`src/rtl/rsv_muldiv_issue_if.sv`:
```
// ---------------------------------------------------------------------------
// rsv_muldiv_issue_if
// Bundle of every non-clock signal of the muldiv reservation station.
//   dispatch : i_disp_* in, o_disp_rdy out
//   wakeup   : i_wb_vld / i_wb_code / i_wb_dat
//   issue    : i_exu_rdy in, o_rsv_exu_* out
//   flushes  : i_csr_trap_flush, i_exu_mis_*, i_exu_ls_*
// slave  = the reservation station, master = whoever drives it.
// ---------------------------------------------------------------------------
interface rsv_muldiv_issue_if #(
  parameter int PRF_CODE_W = 7,
  parameter int PRF_DATA_W = 32,
  parameter int DECINFO_W  = 16,
  parameter int EXCP_W     = 5,
  parameter int ROB_ID_W   = 8
);
  logic                  i_disp_vld;
  logic                  o_disp_rdy;
  logic                  i_disp_src1_vld, i_disp_src2_vld;
  logic                  i_disp_src1_rdy, i_disp_src2_rdy;
  logic [PRF_CODE_W-1:0] i_disp_src1_code, i_disp_src2_code;
  logic [PRF_DATA_W-1:0] i_disp_src1_dat, i_disp_src2_dat;
  logic                  i_disp_dst_vld;
  logic [PRF_CODE_W-1:0] i_disp_dst_code;
  logic [DECINFO_W-1:0]  i_disp_decinfo;
  logic [EXCP_W-1:0]     i_disp_excp_code;
  logic [ROB_ID_W-1:0]   i_disp_rob_id;
  logic                  i_wb_vld;
  logic [PRF_CODE_W-1:0] i_wb_code;
  logic [PRF_DATA_W-1:0] i_wb_dat;
  logic                  i_exu_rdy;
  logic                  o_rsv_exu_vld;
  logic                  o_rsv_exu_src1_vld, o_rsv_exu_src2_vld;
  logic [PRF_DATA_W-1:0] o_rsv_exu_src1_dat, o_rsv_exu_src2_dat;
  logic                  o_rsv_exu_dst_vld;
  logic [PRF_CODE_W-1:0] o_rsv_exu_dst_code;
  logic [DECINFO_W-1:0]  o_rsv_exu_decinfo_bus;
  logic [EXCP_W-1:0]     o_rsv_exu_excp_code;
  logic [ROB_ID_W-1:0]   o_rsv_exu_rob_id;
  logic                  i_csr_trap_flush;
  logic                  i_exu_mis_flush;
  logic [ROB_ID_W-1:0]   i_exu_mis_rob_id;
  logic                  i_exu_ls_flush;
  logic [ROB_ID_W-1:0]   i_exu_ls_rob_id;

  modport slave (
    input  i_disp_vld, i_disp_src1_vld, i_disp_src2_vld, i_disp_src1_rdy, i_disp_src2_rdy,
           i_disp_src1_code, i_disp_src2_code, i_disp_src1_dat, i_disp_src2_dat,
           i_disp_dst_vld, i_disp_dst_code, i_disp_decinfo, i_disp_excp_code, i_disp_rob_id,
           i_wb_vld, i_wb_code, i_wb_dat, i_exu_rdy,
           i_csr_trap_flush, i_exu_mis_flush, i_exu_mis_rob_id, i_exu_ls_flush, i_exu_ls_rob_id,
    output o_disp_rdy, o_rsv_exu_vld, o_rsv_exu_src1_vld, o_rsv_exu_src2_vld,
           o_rsv_exu_src1_dat, o_rsv_exu_src2_dat, o_rsv_exu_dst_vld, o_rsv_exu_dst_code,
           o_rsv_exu_decinfo_bus, o_rsv_exu_excp_code, o_rsv_exu_rob_id
  );

  modport master (
    output i_disp_vld, i_disp_src1_vld, i_disp_src2_vld, i_disp_src1_rdy, i_disp_src2_rdy,
           i_disp_src1_code, i_disp_src2_code, i_disp_src1_dat, i_disp_src2_dat,
           i_disp_dst_vld, i_disp_dst_code, i_disp_decinfo, i_disp_excp_code, i_disp_rob_id,
           i_wb_vld, i_wb_code, i_wb_dat, i_exu_rdy,
           i_csr_trap_flush, i_exu_mis_flush, i_exu_mis_rob_id, i_exu_ls_flush, i_exu_ls_rob_id,
    input  o_disp_rdy, o_rsv_exu_vld, o_rsv_exu_src1_vld, o_rsv_exu_src2_vld,
           o_rsv_exu_src1_dat, o_rsv_exu_src2_dat, o_rsv_exu_dst_vld, o_rsv_exu_dst_code,
           o_rsv_exu_decinfo_bus, o_rsv_exu_excp_code, o_rsv_exu_rob_id
  );
endinterface

```
`src/rtl/rsv_muldiv_issue.sv`:
```
// ---------------------------------------------------------------------------
// rsv_muldiv_issue
// Reservation station in front of the multiply/divide unit. Holds up to DEPTH
// renamed uops, captures source operands from the wakeup bus, and issues the
// oldest fully-ready uop whenever the unit is idle. Flushes remove entries
// younger than the flushing ROB id; a CSR trap clears everything.
// Ports:
//   clk  - rising-edge clock
//   rst  - asynchronous active-high reset
//   bus  - rsv_muldiv_issue_if.slave (dispatch, wakeup, issue, flush signals)
// ---------------------------------------------------------------------------
module rsv_muldiv_issue #(
  parameter int DEPTH      = 4,
  parameter int PRF_CODE_W = 7,
  parameter int PRF_DATA_W = 32,
  parameter int DECINFO_W  = 16,
  parameter int EXCP_W     = 5,
  parameter int ROB_ID_W   = 8
) (
  input logic            clk,
  input logic            rst,
  rsv_muldiv_issue_if.slave bus
);

  typedef struct packed {
    logic                  vld;
    logic                  s1_vld;
    logic                  s1_rdy;
    logic [PRF_CODE_W-1:0] s1_code;
    logic [PRF_DATA_W-1:0] s1_dat;
    logic                  s2_vld;
    logic                  s2_rdy;
    logic [PRF_CODE_W-1:0] s2_code;
    logic [PRF_DATA_W-1:0] s2_dat;
    logic                  dst_vld;
    logic [PRF_CODE_W-1:0] dst_code;
    logic [DECINFO_W-1:0]  decinfo;
    logic [EXCP_W-1:0]     excp;
    logic [ROB_ID_W-1:0]   rob_id;
  } entry_t;

  // a is older than b; the MSB is a wrap bit, so a differing MSB flips the sense
  function automatic logic older(input logic [ROB_ID_W-1:0] a, input logic [ROB_ID_W-1:0] b);
    if (a[ROB_ID_W-1] != b[ROB_ID_W-1])
      return a[ROB_ID_W-2:0] >= b[ROB_ID_W-2:0];
    return a[ROB_ID_W-2:0] < b[ROB_ID_W-2:0];
  endfunction

  entry_t              ent [DEPTH];
  logic [DEPTH-1:0]    vld_vec, kill_vec, rdy_vec, sel_oh, free_oh, issue_oh;
  entry_t              sel_ent, out_ent, disp_ent;
  logic                flush_any, trap, issue, disp_rdy, disp_kill, disp_acc;
  logic [ROB_ID_W-1:0] flush_id;

  assign trap      = bus.i_csr_trap_flush;
  assign flush_any = bus.i_exu_mis_flush | bus.i_exu_ls_flush;

  // With both flushes active the older id wins, since it kills a superset.
  always_comb begin
    flush_id = bus.i_exu_ls_rob_id;
    if (bus.i_exu_mis_flush && bus.i_exu_ls_flush) begin
      if (older(bus.i_exu_mis_rob_id, bus.i_exu_ls_rob_id))
        flush_id = bus.i_exu_mis_rob_id;
    end else if (bus.i_exu_mis_flush) begin
      flush_id = bus.i_exu_mis_rob_id;
    end
  end

  assign disp_rdy  = ~&vld_vec;
  assign disp_kill = flush_any & older(flush_id, bus.i_disp_rob_id);
  assign disp_acc  = bus.i_disp_vld & disp_rdy & ~trap & ~disp_kill;

  // Incoming uop, with unused sources forced ready and same-cycle wakeup merged.
  always_comb begin
    disp_ent          = '0;
    disp_ent.vld      = 1'b1;
    disp_ent.s1_vld   = bus.i_disp_src1_vld;
    disp_ent.s1_code  = bus.i_disp_src1_code;
    disp_ent.s1_dat   = bus.i_disp_src1_dat;
    disp_ent.s1_rdy   = ~bus.i_disp_src1_vld | bus.i_disp_src1_rdy;
    disp_ent.s2_vld   = bus.i_disp_src2_vld;
    disp_ent.s2_code  = bus.i_disp_src2_code;
    disp_ent.s2_dat   = bus.i_disp_src2_dat;
    disp_ent.s2_rdy   = ~bus.i_disp_src2_vld | bus.i_disp_src2_rdy;
    disp_ent.dst_vld  = bus.i_disp_dst_vld;
    disp_ent.dst_code = bus.i_disp_dst_code;
    disp_ent.decinfo  = bus.i_disp_decinfo;
    disp_ent.excp     = bus.i_disp_excp_code;
    disp_ent.rob_id   = bus.i_disp_rob_id;
    if (bus.i_wb_vld && !disp_ent.s1_rdy && bus.i_wb_code == bus.i_disp_src1_code) begin
      disp_ent.s1_rdy = 1'b1;
      disp_ent.s1_dat = bus.i_wb_dat;
    end
    if (bus.i_wb_vld && !disp_ent.s2_rdy && bus.i_wb_code == bus.i_disp_src2_code) begin
      disp_ent.s2_rdy = 1'b1;
      disp_ent.s2_dat = bus.i_wb_dat;
    end
  end

  // Oldest ready entry; equal ages cannot occur, ties keep the lower slot.
  always_comb begin
    logic found;
    found   = 1'b0;
    sel_oh  = '0;
    sel_ent = '0;
    for (int i = 0; i < DEPTH; i++) begin
      if (rdy_vec[i] && (!found || older(ent[i].rob_id, sel_ent.rob_id))) begin
        sel_oh    = '0;
        sel_oh[i] = 1'b1;
        sel_ent   = ent[i];
        found     = 1'b1;
      end
    end
  end

  // Lowest free slot, judged on registered valids only (no same-cycle reuse).
  always_comb begin
    logic found;
    found   = 1'b0;
    free_oh = '0;
    for (int i = 0; i < DEPTH; i++) begin
      if (!vld_vec[i] && !found) begin
        free_oh[i] = 1'b1;
        found      = 1'b1;
      end
    end
  end

  assign issue    = (|rdy_vec) & bus.i_exu_rdy & ~trap;
  assign issue_oh = sel_oh & {DEPTH{issue}};

  generate
    for (genvar gi = 0; gi < DEPTH; gi++) begin : g_ent
      entry_t ent_q, ent_d;

      assign ent[gi]      = ent_q;
      assign vld_vec[gi]  = ent_q.vld;
      assign kill_vec[gi] = ent_q.vld & flush_any & older(flush_id, ent_q.rob_id);
      assign rdy_vec[gi]  = ent_q.vld & ent_q.s1_rdy & ent_q.s2_rdy & ~kill_vec[gi];

      always_comb begin
        ent_d = ent_q;
        if (bus.i_wb_vld && ent_q.vld) begin
          if (!ent_q.s1_rdy && ent_q.s1_code == bus.i_wb_code) begin
            ent_d.s1_rdy = 1'b1;
            ent_d.s1_dat = bus.i_wb_dat;
          end
          if (!ent_q.s2_rdy && ent_q.s2_code == bus.i_wb_code) begin
            ent_d.s2_rdy = 1'b1;
            ent_d.s2_dat = bus.i_wb_dat;
          end
        end
        if (issue_oh[gi] || kill_vec[gi] || trap)
          ent_d.vld = 1'b0;
        // free_oh only points at an invalid slot, so this never hits a live entry
        if (disp_acc && free_oh[gi])
          ent_d = disp_ent;
      end

      always_ff @(posedge clk or posedge rst) begin
        if (rst) ent_q <= '0;
        else     ent_q <= ent_d;
      end
    end
  endgenerate

  // Data outputs are held at zero whenever nothing issues.
  assign out_ent = issue ? sel_ent : '0;

  assign bus.o_disp_rdy            = disp_rdy;
  assign bus.o_rsv_exu_vld         = issue;
  assign bus.o_rsv_exu_src1_vld    = out_ent.s1_vld;
  assign bus.o_rsv_exu_src1_dat    = out_ent.s1_dat;
  assign bus.o_rsv_exu_src2_vld    = out_ent.s2_vld;
  assign bus.o_rsv_exu_src2_dat    = out_ent.s2_dat;
  assign bus.o_rsv_exu_dst_vld     = out_ent.dst_vld;
  assign bus.o_rsv_exu_dst_code    = out_ent.dst_code;
  assign bus.o_rsv_exu_decinfo_bus = out_ent.decinfo;
  assign bus.o_rsv_exu_excp_code   = out_ent.excp;
  assign bus.o_rsv_exu_rob_id      = out_ent.rob_id;

endmodule
```
`src/flat_wrapper.sv`:
```
// flat-port wrapper written by rule: the top's interface ports become plain ports
module rsv_muldiv_issue_flat 
#(
  parameter int DEPTH      = 4,
  parameter int PRF_CODE_W = 7,
  parameter int PRF_DATA_W = 32,
  parameter int DECINFO_W  = 16,
  parameter int EXCP_W     = 5,
  parameter int ROB_ID_W   = 8
)
  (clk, rst, bus_i_disp_vld, bus_i_disp_src1_vld, bus_i_disp_src2_vld, bus_i_disp_src1_rdy, bus_i_disp_src2_rdy, bus_i_disp_src1_code, bus_i_disp_src2_code, bus_i_disp_src1_dat, bus_i_disp_src2_dat, bus_i_disp_dst_vld, bus_i_disp_dst_code, bus_i_disp_decinfo, bus_i_disp_excp_code, bus_i_disp_rob_id, bus_i_wb_vld, bus_i_wb_code, bus_i_wb_dat, bus_i_exu_rdy, bus_i_csr_trap_flush, bus_i_exu_mis_flush, bus_i_exu_mis_rob_id, bus_i_exu_ls_flush, bus_i_exu_ls_rob_id, bus_o_disp_rdy, bus_o_rsv_exu_vld, bus_o_rsv_exu_src1_vld, bus_o_rsv_exu_src2_vld, bus_o_rsv_exu_src1_dat, bus_o_rsv_exu_src2_dat, bus_o_rsv_exu_dst_vld, bus_o_rsv_exu_dst_code, bus_o_rsv_exu_decinfo_bus, bus_o_rsv_exu_excp_code, bus_o_rsv_exu_rob_id);
  rsv_muldiv_issue_if #(.PRF_CODE_W(PRF_CODE_W), .PRF_DATA_W(PRF_DATA_W), .DECINFO_W(DECINFO_W), .EXCP_W(EXCP_W), .ROB_ID_W(ROB_ID_W)) bus_i ();
  input logic clk;
  input logic rst;
  input wire logic [$bits(bus_i.i_disp_vld)-1:0] bus_i_disp_vld;
  input wire logic [$bits(bus_i.i_disp_src1_vld)-1:0] bus_i_disp_src1_vld;
  input wire logic [$bits(bus_i.i_disp_src2_vld)-1:0] bus_i_disp_src2_vld;
  input wire logic [$bits(bus_i.i_disp_src1_rdy)-1:0] bus_i_disp_src1_rdy;
  input wire logic [$bits(bus_i.i_disp_src2_rdy)-1:0] bus_i_disp_src2_rdy;
  input wire logic [$bits(bus_i.i_disp_src1_code)-1:0] bus_i_disp_src1_code;
  input wire logic [$bits(bus_i.i_disp_src2_code)-1:0] bus_i_disp_src2_code;
  input wire logic [$bits(bus_i.i_disp_src1_dat)-1:0] bus_i_disp_src1_dat;
  input wire logic [$bits(bus_i.i_disp_src2_dat)-1:0] bus_i_disp_src2_dat;
  input wire logic [$bits(bus_i.i_disp_dst_vld)-1:0] bus_i_disp_dst_vld;
  input wire logic [$bits(bus_i.i_disp_dst_code)-1:0] bus_i_disp_dst_code;
  input wire logic [$bits(bus_i.i_disp_decinfo)-1:0] bus_i_disp_decinfo;
  input wire logic [$bits(bus_i.i_disp_excp_code)-1:0] bus_i_disp_excp_code;
  input wire logic [$bits(bus_i.i_disp_rob_id)-1:0] bus_i_disp_rob_id;
  input wire logic [$bits(bus_i.i_wb_vld)-1:0] bus_i_wb_vld;
  input wire logic [$bits(bus_i.i_wb_code)-1:0] bus_i_wb_code;
  input wire logic [$bits(bus_i.i_wb_dat)-1:0] bus_i_wb_dat;
  input wire logic [$bits(bus_i.i_exu_rdy)-1:0] bus_i_exu_rdy;
  input wire logic [$bits(bus_i.i_csr_trap_flush)-1:0] bus_i_csr_trap_flush;
  input wire logic [$bits(bus_i.i_exu_mis_flush)-1:0] bus_i_exu_mis_flush;
  input wire logic [$bits(bus_i.i_exu_mis_rob_id)-1:0] bus_i_exu_mis_rob_id;
  input wire logic [$bits(bus_i.i_exu_ls_flush)-1:0] bus_i_exu_ls_flush;
  input wire logic [$bits(bus_i.i_exu_ls_rob_id)-1:0] bus_i_exu_ls_rob_id;
  output wire logic [$bits(bus_i.o_disp_rdy)-1:0] bus_o_disp_rdy;
  output wire logic [$bits(bus_i.o_rsv_exu_vld)-1:0] bus_o_rsv_exu_vld;
  output wire logic [$bits(bus_i.o_rsv_exu_src1_vld)-1:0] bus_o_rsv_exu_src1_vld;
  output wire logic [$bits(bus_i.o_rsv_exu_src2_vld)-1:0] bus_o_rsv_exu_src2_vld;
  output wire logic [$bits(bus_i.o_rsv_exu_src1_dat)-1:0] bus_o_rsv_exu_src1_dat;
  output wire logic [$bits(bus_i.o_rsv_exu_src2_dat)-1:0] bus_o_rsv_exu_src2_dat;
  output wire logic [$bits(bus_i.o_rsv_exu_dst_vld)-1:0] bus_o_rsv_exu_dst_vld;
  output wire logic [$bits(bus_i.o_rsv_exu_dst_code)-1:0] bus_o_rsv_exu_dst_code;
  output wire logic [$bits(bus_i.o_rsv_exu_decinfo_bus)-1:0] bus_o_rsv_exu_decinfo_bus;
  output wire logic [$bits(bus_i.o_rsv_exu_excp_code)-1:0] bus_o_rsv_exu_excp_code;
  output wire logic [$bits(bus_i.o_rsv_exu_rob_id)-1:0] bus_o_rsv_exu_rob_id;
  assign bus_i.i_disp_vld = bus_i_disp_vld;
  assign bus_i.i_disp_src1_vld = bus_i_disp_src1_vld;
  assign bus_i.i_disp_src2_vld = bus_i_disp_src2_vld;
  assign bus_i.i_disp_src1_rdy = bus_i_disp_src1_rdy;
  assign bus_i.i_disp_src2_rdy = bus_i_disp_src2_rdy;
  assign bus_i.i_disp_src1_code = bus_i_disp_src1_code;
  assign bus_i.i_disp_src2_code = bus_i_disp_src2_code;
  assign bus_i.i_disp_src1_dat = bus_i_disp_src1_dat;
  assign bus_i.i_disp_src2_dat = bus_i_disp_src2_dat;
  assign bus_i.i_disp_dst_vld = bus_i_disp_dst_vld;
  assign bus_i.i_disp_dst_code = bus_i_disp_dst_code;
  assign bus_i.i_disp_decinfo = bus_i_disp_decinfo;
  assign bus_i.i_disp_excp_code = bus_i_disp_excp_code;
  assign bus_i.i_disp_rob_id = bus_i_disp_rob_id;
  assign bus_i.i_wb_vld = bus_i_wb_vld;
  assign bus_i.i_wb_code = bus_i_wb_code;
  assign bus_i.i_wb_dat = bus_i_wb_dat;
  assign bus_i.i_exu_rdy = bus_i_exu_rdy;
  assign bus_i.i_csr_trap_flush = bus_i_csr_trap_flush;
  assign bus_i.i_exu_mis_flush = bus_i_exu_mis_flush;
  assign bus_i.i_exu_mis_rob_id = bus_i_exu_mis_rob_id;
  assign bus_i.i_exu_ls_flush = bus_i_exu_ls_flush;
  assign bus_i.i_exu_ls_rob_id = bus_i_exu_ls_rob_id;
  assign bus_o_disp_rdy = bus_i.o_disp_rdy;
  assign bus_o_rsv_exu_vld = bus_i.o_rsv_exu_vld;
  assign bus_o_rsv_exu_src1_vld = bus_i.o_rsv_exu_src1_vld;
  assign bus_o_rsv_exu_src2_vld = bus_i.o_rsv_exu_src2_vld;
  assign bus_o_rsv_exu_src1_dat = bus_i.o_rsv_exu_src1_dat;
  assign bus_o_rsv_exu_src2_dat = bus_i.o_rsv_exu_src2_dat;
  assign bus_o_rsv_exu_dst_vld = bus_i.o_rsv_exu_dst_vld;
  assign bus_o_rsv_exu_dst_code = bus_i.o_rsv_exu_dst_code;
  assign bus_o_rsv_exu_decinfo_bus = bus_i.o_rsv_exu_decinfo_bus;
  assign bus_o_rsv_exu_excp_code = bus_i.o_rsv_exu_excp_code;
  assign bus_o_rsv_exu_rob_id = bus_i.o_rsv_exu_rob_id;
  rsv_muldiv_issue #(.DEPTH(DEPTH), .PRF_CODE_W(PRF_CODE_W), .PRF_DATA_W(PRF_DATA_W), .DECINFO_W(DECINFO_W), .EXCP_W(EXCP_W), .ROB_ID_W(ROB_ID_W)) u_core (.clk(clk), .rst(rst), .bus(bus_i));
endmodule
```
`config.mk`:
```
export PLATFORM = asap7
export DESIGN_NAME = rsv_muldiv_issue_flat
export DESIGN_NICKNAME = d
export VERILOG_FILES = /design/src/rtl/rsv_muldiv_issue_if.sv /design/src/rtl/rsv_muldiv_issue.sv /design/src/flat_wrapper.sv
export SDC_FILE = /design/constraint.sdc
export NUM_CORES = 2
export LEC_CHECK = 0
export ABC_AREA = 1
export BUFFER_PORTS_ARGS = -buffer_cell BUFx2_ASAP7_75t_R
export CAP_MARGIN = 30
export CELL_PAD_IN_SITES_DETAIL_PLACEMENT = 1
export CELL_PAD_IN_SITES_GLOBAL_PLACEMENT = 1
export CORE_ASPECT_RATIO = 1.2
export CORE_UTILIZATION = 53
export CORNER = BC
export DETAILED_ROUTE_END_ITERATION = 12
export PLACE_DENSITY_LB_ADDON = 0.1
export SLEW_MARGIN = 20
export SYNTH_ARGS = -nofsm -noshare
export SYNTH_HDL_FRONTEND = slang
export SYNTH_SLANG_ARGS = --single-unit
```
`constraint.sdc`:
```
# times in ps, capacitances in fF
create_clock -name clk -period 1460 [get_ports clk]
set_input_delay 146 -clock clk [delete_from_list [all_inputs] [get_ports clk]]
set_output_delay 146 -clock clk [all_outputs]
set_load 0.5 [all_outputs]
```
### After elaboration in Yosys (flattened, before gate mapping)

Index checks and enable logic that the tools add are counted.

| storage, ports and cells | value |
|---|---|
| flip-flop bits (word level) | 480 |
| input bits | 182 |
| word-level logic and storage cells | 308 |

| operators by class | value |
|---|---|
| magnitude comparators | 18 |
| equality and inequality tests | 19 |
| mux-type cells | 94 |
| bitwise operators | 38 |
| reduce and logical (&&, ||, !) cells | 83 |

Operator list:

| operator | number |
|---|---|
| two-way mux 119 bit | 5 |
| two-way mux 32 bit | 18 |
| two-way mux 120 bit | 4 |
| == test 7 bit | 10 |
| greater-or-equal comparator 7 bit | 9 |
| less-than comparator 7 bit | 9 |
| two-way mux 1 bit | 61 |
| nonzero test 2 bit | 16 |
| logical AND 1 bit | 27 |
| AND 1 bit | 26 |
| two-way mux 8 bit | 3 |
| zero test 1 bit | 19 |
| AND reduction 2 bit | 8 |
| logical OR 1 bit | 11 |
| != test 1 bit | 9 |
| NOT 1 bit | 8 |
| AND 4 bit | 1 |
| two-way mux 4 bit | 1 |
| AND reduction 4 bit | 1 |
| OR reduction 4 bit | 1 |
| two-way mux 3 bit | 1 |
| OR 1 bit | 3 |
| two-way mux 2 bit | 1 |

### Longest topological paths before layout

| logic depth | value |
|---|---|
| depth after elaboration | 37 |
| mapped depth | 50 |
| gate-level depth less buffers | 44 |

### Least setup slack after synthesis

Ideal clock, no wire load.

| timing path | value |
|---|---|
| path type | input-to-output |
| from | in bus_i_exu_mis_rob_id[4] |
| to | out bus_o_rsv_exu_src1_dat[23] |
| arrival | 871.6 ps |
| path slack | 442.4 ps |
| stages | 45 |
| cells stage by stage | BUFx3 -> NAND2x1 -> OAI21x1 -> AOI21x1 -> OAI21x1 -> XOR2x2 -> AOI21x1 -> AOI21x1 -> XOR2x2 -> NAND2x1 -> NOR2x1 -> NAND2x1 -> NAND3x1 -> NAND2x1 -> AOI21x1 -> BUFx6f -> BUFx12f -> NAND3x1 -> [... 9 more ...] -> INVx1 -> NAND3x1 -> AOI21x1 -> BUFx6f -> NOR3x1 -> OAI21x1 -> NAND2x1 -> NOR2x1 -> AOI21x1 -> INVx1 -> OAI21x1 -> INVx1 -> OAI21x1 -> BUFx6f -> BUFx6f -> BUFx6f -> OAI21x1 -> NOR2x1 |

| on the way | value |
|---|---|
| cells in the longest elaborated chain, start to end | 32 |

Ends and longest elaborated chain:

| what | line | text |
|---|---|---|
| start: declaration | flat_wrapper.sv:35 | `input wire logic [$bits(bus_i.i_exu_mis_rob_id)-1:0] bus_i_exu_mis_rob_id;` |
| greater-or-equal comparator 7 bit | rsv_muldiv_issue.sv:45 | `return a[ROB_ID_W-2:0] >= b[ROB_ID_W-2:0];` |
| two-way mux 1 bit | rsv_muldiv_issue.sv:44 | `if (a[ROB_ID_W-1] != b[ROB_ID_W-1])` |
| two-way mux 1 bit | rsv_muldiv_issue.sv:46 | `return a[ROB_ID_W-2:0] < b[ROB_ID_W-2:0];` |
| two-way mux 1 bit | rsv_muldiv_issue.sv:61 | `if (bus.i_exu_mis_flush && bus.i_exu_ls_flush) begin` |
| two-way mux 8 bit | rsv_muldiv_issue.sv:62 | `if (older(bus.i_exu_mis_rob_id, bus.i_exu_ls_rob_id))` |
| two-way mux 8 bit (*) | rsv_muldiv_issue.sv:61 |  |
| greater-or-equal comparator 7 bit or != test 1 bit (tied branches) | rsv_muldiv_issue.sv:45, rsv_muldiv_issue.sv:44 |  |
| two-way mux 1 bit | rsv_muldiv_issue.sv:44 |  |
| [... 16 more ...] | - |  |
| two-way mux 119 bit | rsv_muldiv_issue.sv:107 | `if (rdy_vec[i] && (!found \|\| older(ent[i].rob_id, sel_ent.rob_id))) begin` |
| greater-or-equal comparator 7 bit or != test 1 bit (tied branches) | rsv_muldiv_issue.sv:45, rsv_muldiv_issue.sv:44 |  |
| two-way mux 1 bit | rsv_muldiv_issue.sv:44 |  |
| two-way mux 1 bit | rsv_muldiv_issue.sv:46 |  |
| logical OR 1 bit | rsv_muldiv_issue.sv:107 |  |
| logical AND 1 bit | rsv_muldiv_issue.sv:107 |  |
| two-way mux 119 bit | rsv_muldiv_issue.sv:107 |  |
| two-way mux 119 bit (*) | rsv_muldiv_issue.sv:168 | `assign out_ent = issue ? sel_ent : '0;` |
| end: declaration | flat_wrapper.sv:42 | `output wire logic [$bits(bus_i.o_rsv_exu_src1_dat)-1:0] bus_o_rsv_exu_src1_dat;` |

Every way passes the cells marked *; elsewhere a longest branch is shown, timed or not. The select of a mux whose other input is x is not followed.

### Final worst setup path

| timing path | value |
|---|---|
| from | in bus_i_exu_mis_rob_id[5] |
| to | out bus_o_rsv_exu_src1_dat[30] |

Same word-level chain as after synthesis.

==> key figures <==
Global route
  • M3 Use GR: 35.94%
  • GR Overflow Total: 0
  • Global Route Usage Sum: 16.47%
  • M4 Resource Use GR: 3.478%
  • Most Used Layer, Global Route: M2
  • First-pass GRT wire length: 20,710 um
  • Vias in the first global route: 33.72k
  • M2 usage: 37.60%
  • Largest net degree at the start of global routing: 105

Timing
  • Setup TNS: 0 ps
  • Peak Freq: 787.2 MHz
  • Crit path time final: 1270 ps
  • Setup-failing EPs final: 0
  • Rel. slew slack: 20.50%
  • RSZ-0062 raised after global routing: false
  • Tcrit/Tclk final: 87.01%
  • Worst-Margin Slew: 254.4 ps
  • Slew Viols, Final: 0
  • Hold Fails Final Rpt: 0
  • Skew final: 11.39 ps

Floorplanning
  • Initial core utilization: 53.21%
  • Die W: 29.08 um
  • Total core area: 876.6 um^2
  • Die area: 1003 um^2
  • Die Ht: 34.50 um
  • Site row count: 120
  • Io pins: 287

Final layout
  • Layout cell share with drive strength beyond 1: 14.71%
  • Post-route design area: 516.9 um^2
  • Ant. Diodes: 0
  • Fillers: 6,534
  • Fin cells: 4,394
  • Nets: 4,255
  • Area Growth Syn to Fin: 10.83%
  • Reg area: 182.0 um^2
  • Max reg flops: 480
  • Area occupied by multi-input gates: 243.2 um^2

Power and ir drop
  • Pleak: 270.6 nW
  • Cell area power density: 3556 nW/um^2
  • Max rail drop VDD: 0.002561 V

Place
  • Cells after DPL: 4,343
  • Placed Instance Area: 504.7 um^2
  • Routability cong.: 0.6029
  • DP HPWL: 9275 um
  • Buffers on Ports: 286

Logic synthesis
  • Sequential area share after synthesis: 39.01%
  • Seq cells post-synth: 480
  • Largest cells by area after synthesis: DFFASRHQNx1, NOR2x1, AO221x1
  • Yosys cell types: 37
  • Main flop type after synthesis: DFFASRHQNx1
  • Share of the synthesized area in the top cell type: 39.01%
  • Ys async rst share: 100.0%
  • Dominant cell type by area after synthesis: DFFASRHQNx1
  • Synth Instances: 3,504
  • Post-synth top cells: NOR2x1, DFFASRHQNx1, INVx1
  • Most common cell in the netlist: NOR2x1
  • Avg Cell Area, Syn: 0.1331 um^2
  • Mapped Area: 466.4 um^2
  • Yosys warning count: 1

CTS
  • Clock tree sinks: 480
  • CTS H-tree lvls: 1
  • TritonCTS buffer count: 27
  • CTS resizes: 0
  • Clock transition at path regs: 18 ps
  • Post-CTS Setup Inserts: 0
  • Hold Buf Count CTS: 0
  • Worst-Skew Late Latency: 82 ps
  • Root Driver: BUFx8
  • Clock buffer depth: 3
  • CTS tree: done

Job
  • Total of max-cap violations: 0

Route
  • Drt pass-1 iters: 5
  • Detail Route Antenna Nets: 0
  • Drt total wl: 14,170 um
  • Post-route DRC: 0
  • Iter 0 DRT Violations: 1,058
  • Vias: 37.17k
  • Drt wl/cell: 3.225 um
  • DR vias/cell: 8.458

Critical path
  • Startpoint types: input pin
  • CP top delay family: simple AND/OR/NAND/NOR gates
  • Crit-path slowest cell: BUFx3
  • Crit-path max cell delay: 52 ps
  • Crit path kind: in2out
  • CP Capture Type: output pin
  • WP buf/inv: 5
  • Required @ worst endpoint: 1314 ps
  • Crit-path max FO: 39
  • Worst path arrival time: 1124 ps

Status
  • Status: completed

Min path
  • HP Class: reg2reg
final cells by class:
type,count,share of cell area [%]
tap,301,1.698
clock buffer,39,1.972
sequential,480,35.20
tie,480,4.062
clock inverter,10,0.2764
multi-input combinational,2295,47.06
inverter,428,3.639
timing repair buffer,361,6.098
power breakdown:
group          leakage, nW  switching (W)  internal, W
sequential            54.7       0.000118     0.000643
clock                 10.9       0.000189     0.000202
combinational          205       0.000380     0.000305
total                  271       0.000688      0.00115
placed cells by master, fill, tap and decap left out, types with 30 or more instances in the layout:
master,instances
NOR2x1,536
BUFx3,36
AO22x1,36
AO21x1,385
INVx1,423
AND2x2,75
BUFx2,289
OAI22x1,57
TIEHIx1,480
AOI21x1,166
XOR2x2,60
AND3x1,290
OAI21x1,174
BUFx16f,30
DFFASRHQNx1,480
AO221x1,277
NAND2x1,111
path summary, 6_finish.rpt:
| check | start | to | slack [ps] | depth (start not counted) |
|---|---|---|---|---|
| setup / recovery | bus_i_exu_mis_rob_id[5] | bus_o_rsv_exu_src1_dat[30] | 190 | 42 |
| setup reg to reg | u_core.ent[364]$_DFFE_PP0P_ | u_core.ent[479]$_DFFE_PP0P_ | 645 | 36 |
| min in group asynchronous | rst | u_core.ent[406]$_DFFE_PP0P_ | 80 | 2 |
| hold / removal | u_core.ent[316]$_DFFE_PP0P_ | u_core.ent[316]$_DFFE_PP0P_ | 43 | 1 |
| max in group asynchronous | rst | u_core.ent[36]$_DFFE_PP0P_ | 1165 | 4 |
| hold reg to reg | u_core.ent[316]$_DFFE_PP0P_ | u_core.ent[316]$_DFFE_PP0P_ | 43 | 1 |
stage by stage:
stage	hold WS [ps]	worst slack [ps]	power, W	util, %
4_1_cts	43.07	176.2	0.001831	58.90
5_1_grt	44.52	151.7	0.001887	58.97
6_report	43.17	189.6	0.001838	58.97
3_3_place_gp	42.70	185.2	0.001433	57.02
2_1_floorplan	39.31	390.6	0.001369	-
3_5_place_dp	42.90	174.6	0.001447	57.57
metal layers:
layer	share of wire (%)	wire length, um
M5	3.2	456
M2	33	4624
M6	0	0
M4	13	1848
M7	0	0
M3	51	7242
logic make-up (layout without fill, tap and decap cells):
kind of cell / count (synthesis) / count (layout) / synth area share (%)
AO/OA/AOI/OAI: 1119 / 1119 / 27.82
AND/OR/NAND/NOR: 1081 / 1081 / 21.03
buffers and inverters: 728 / 838 / 8.897
flip-flops: 480 / 480 / 39.01
XOR/XNOR: 89 / 89 / 3.067
adder cells (fa/ha/maj): 6 / 6 / 0.1688
other: 1 / 480 / 0.009378
(Power assumes the default switching activity.)
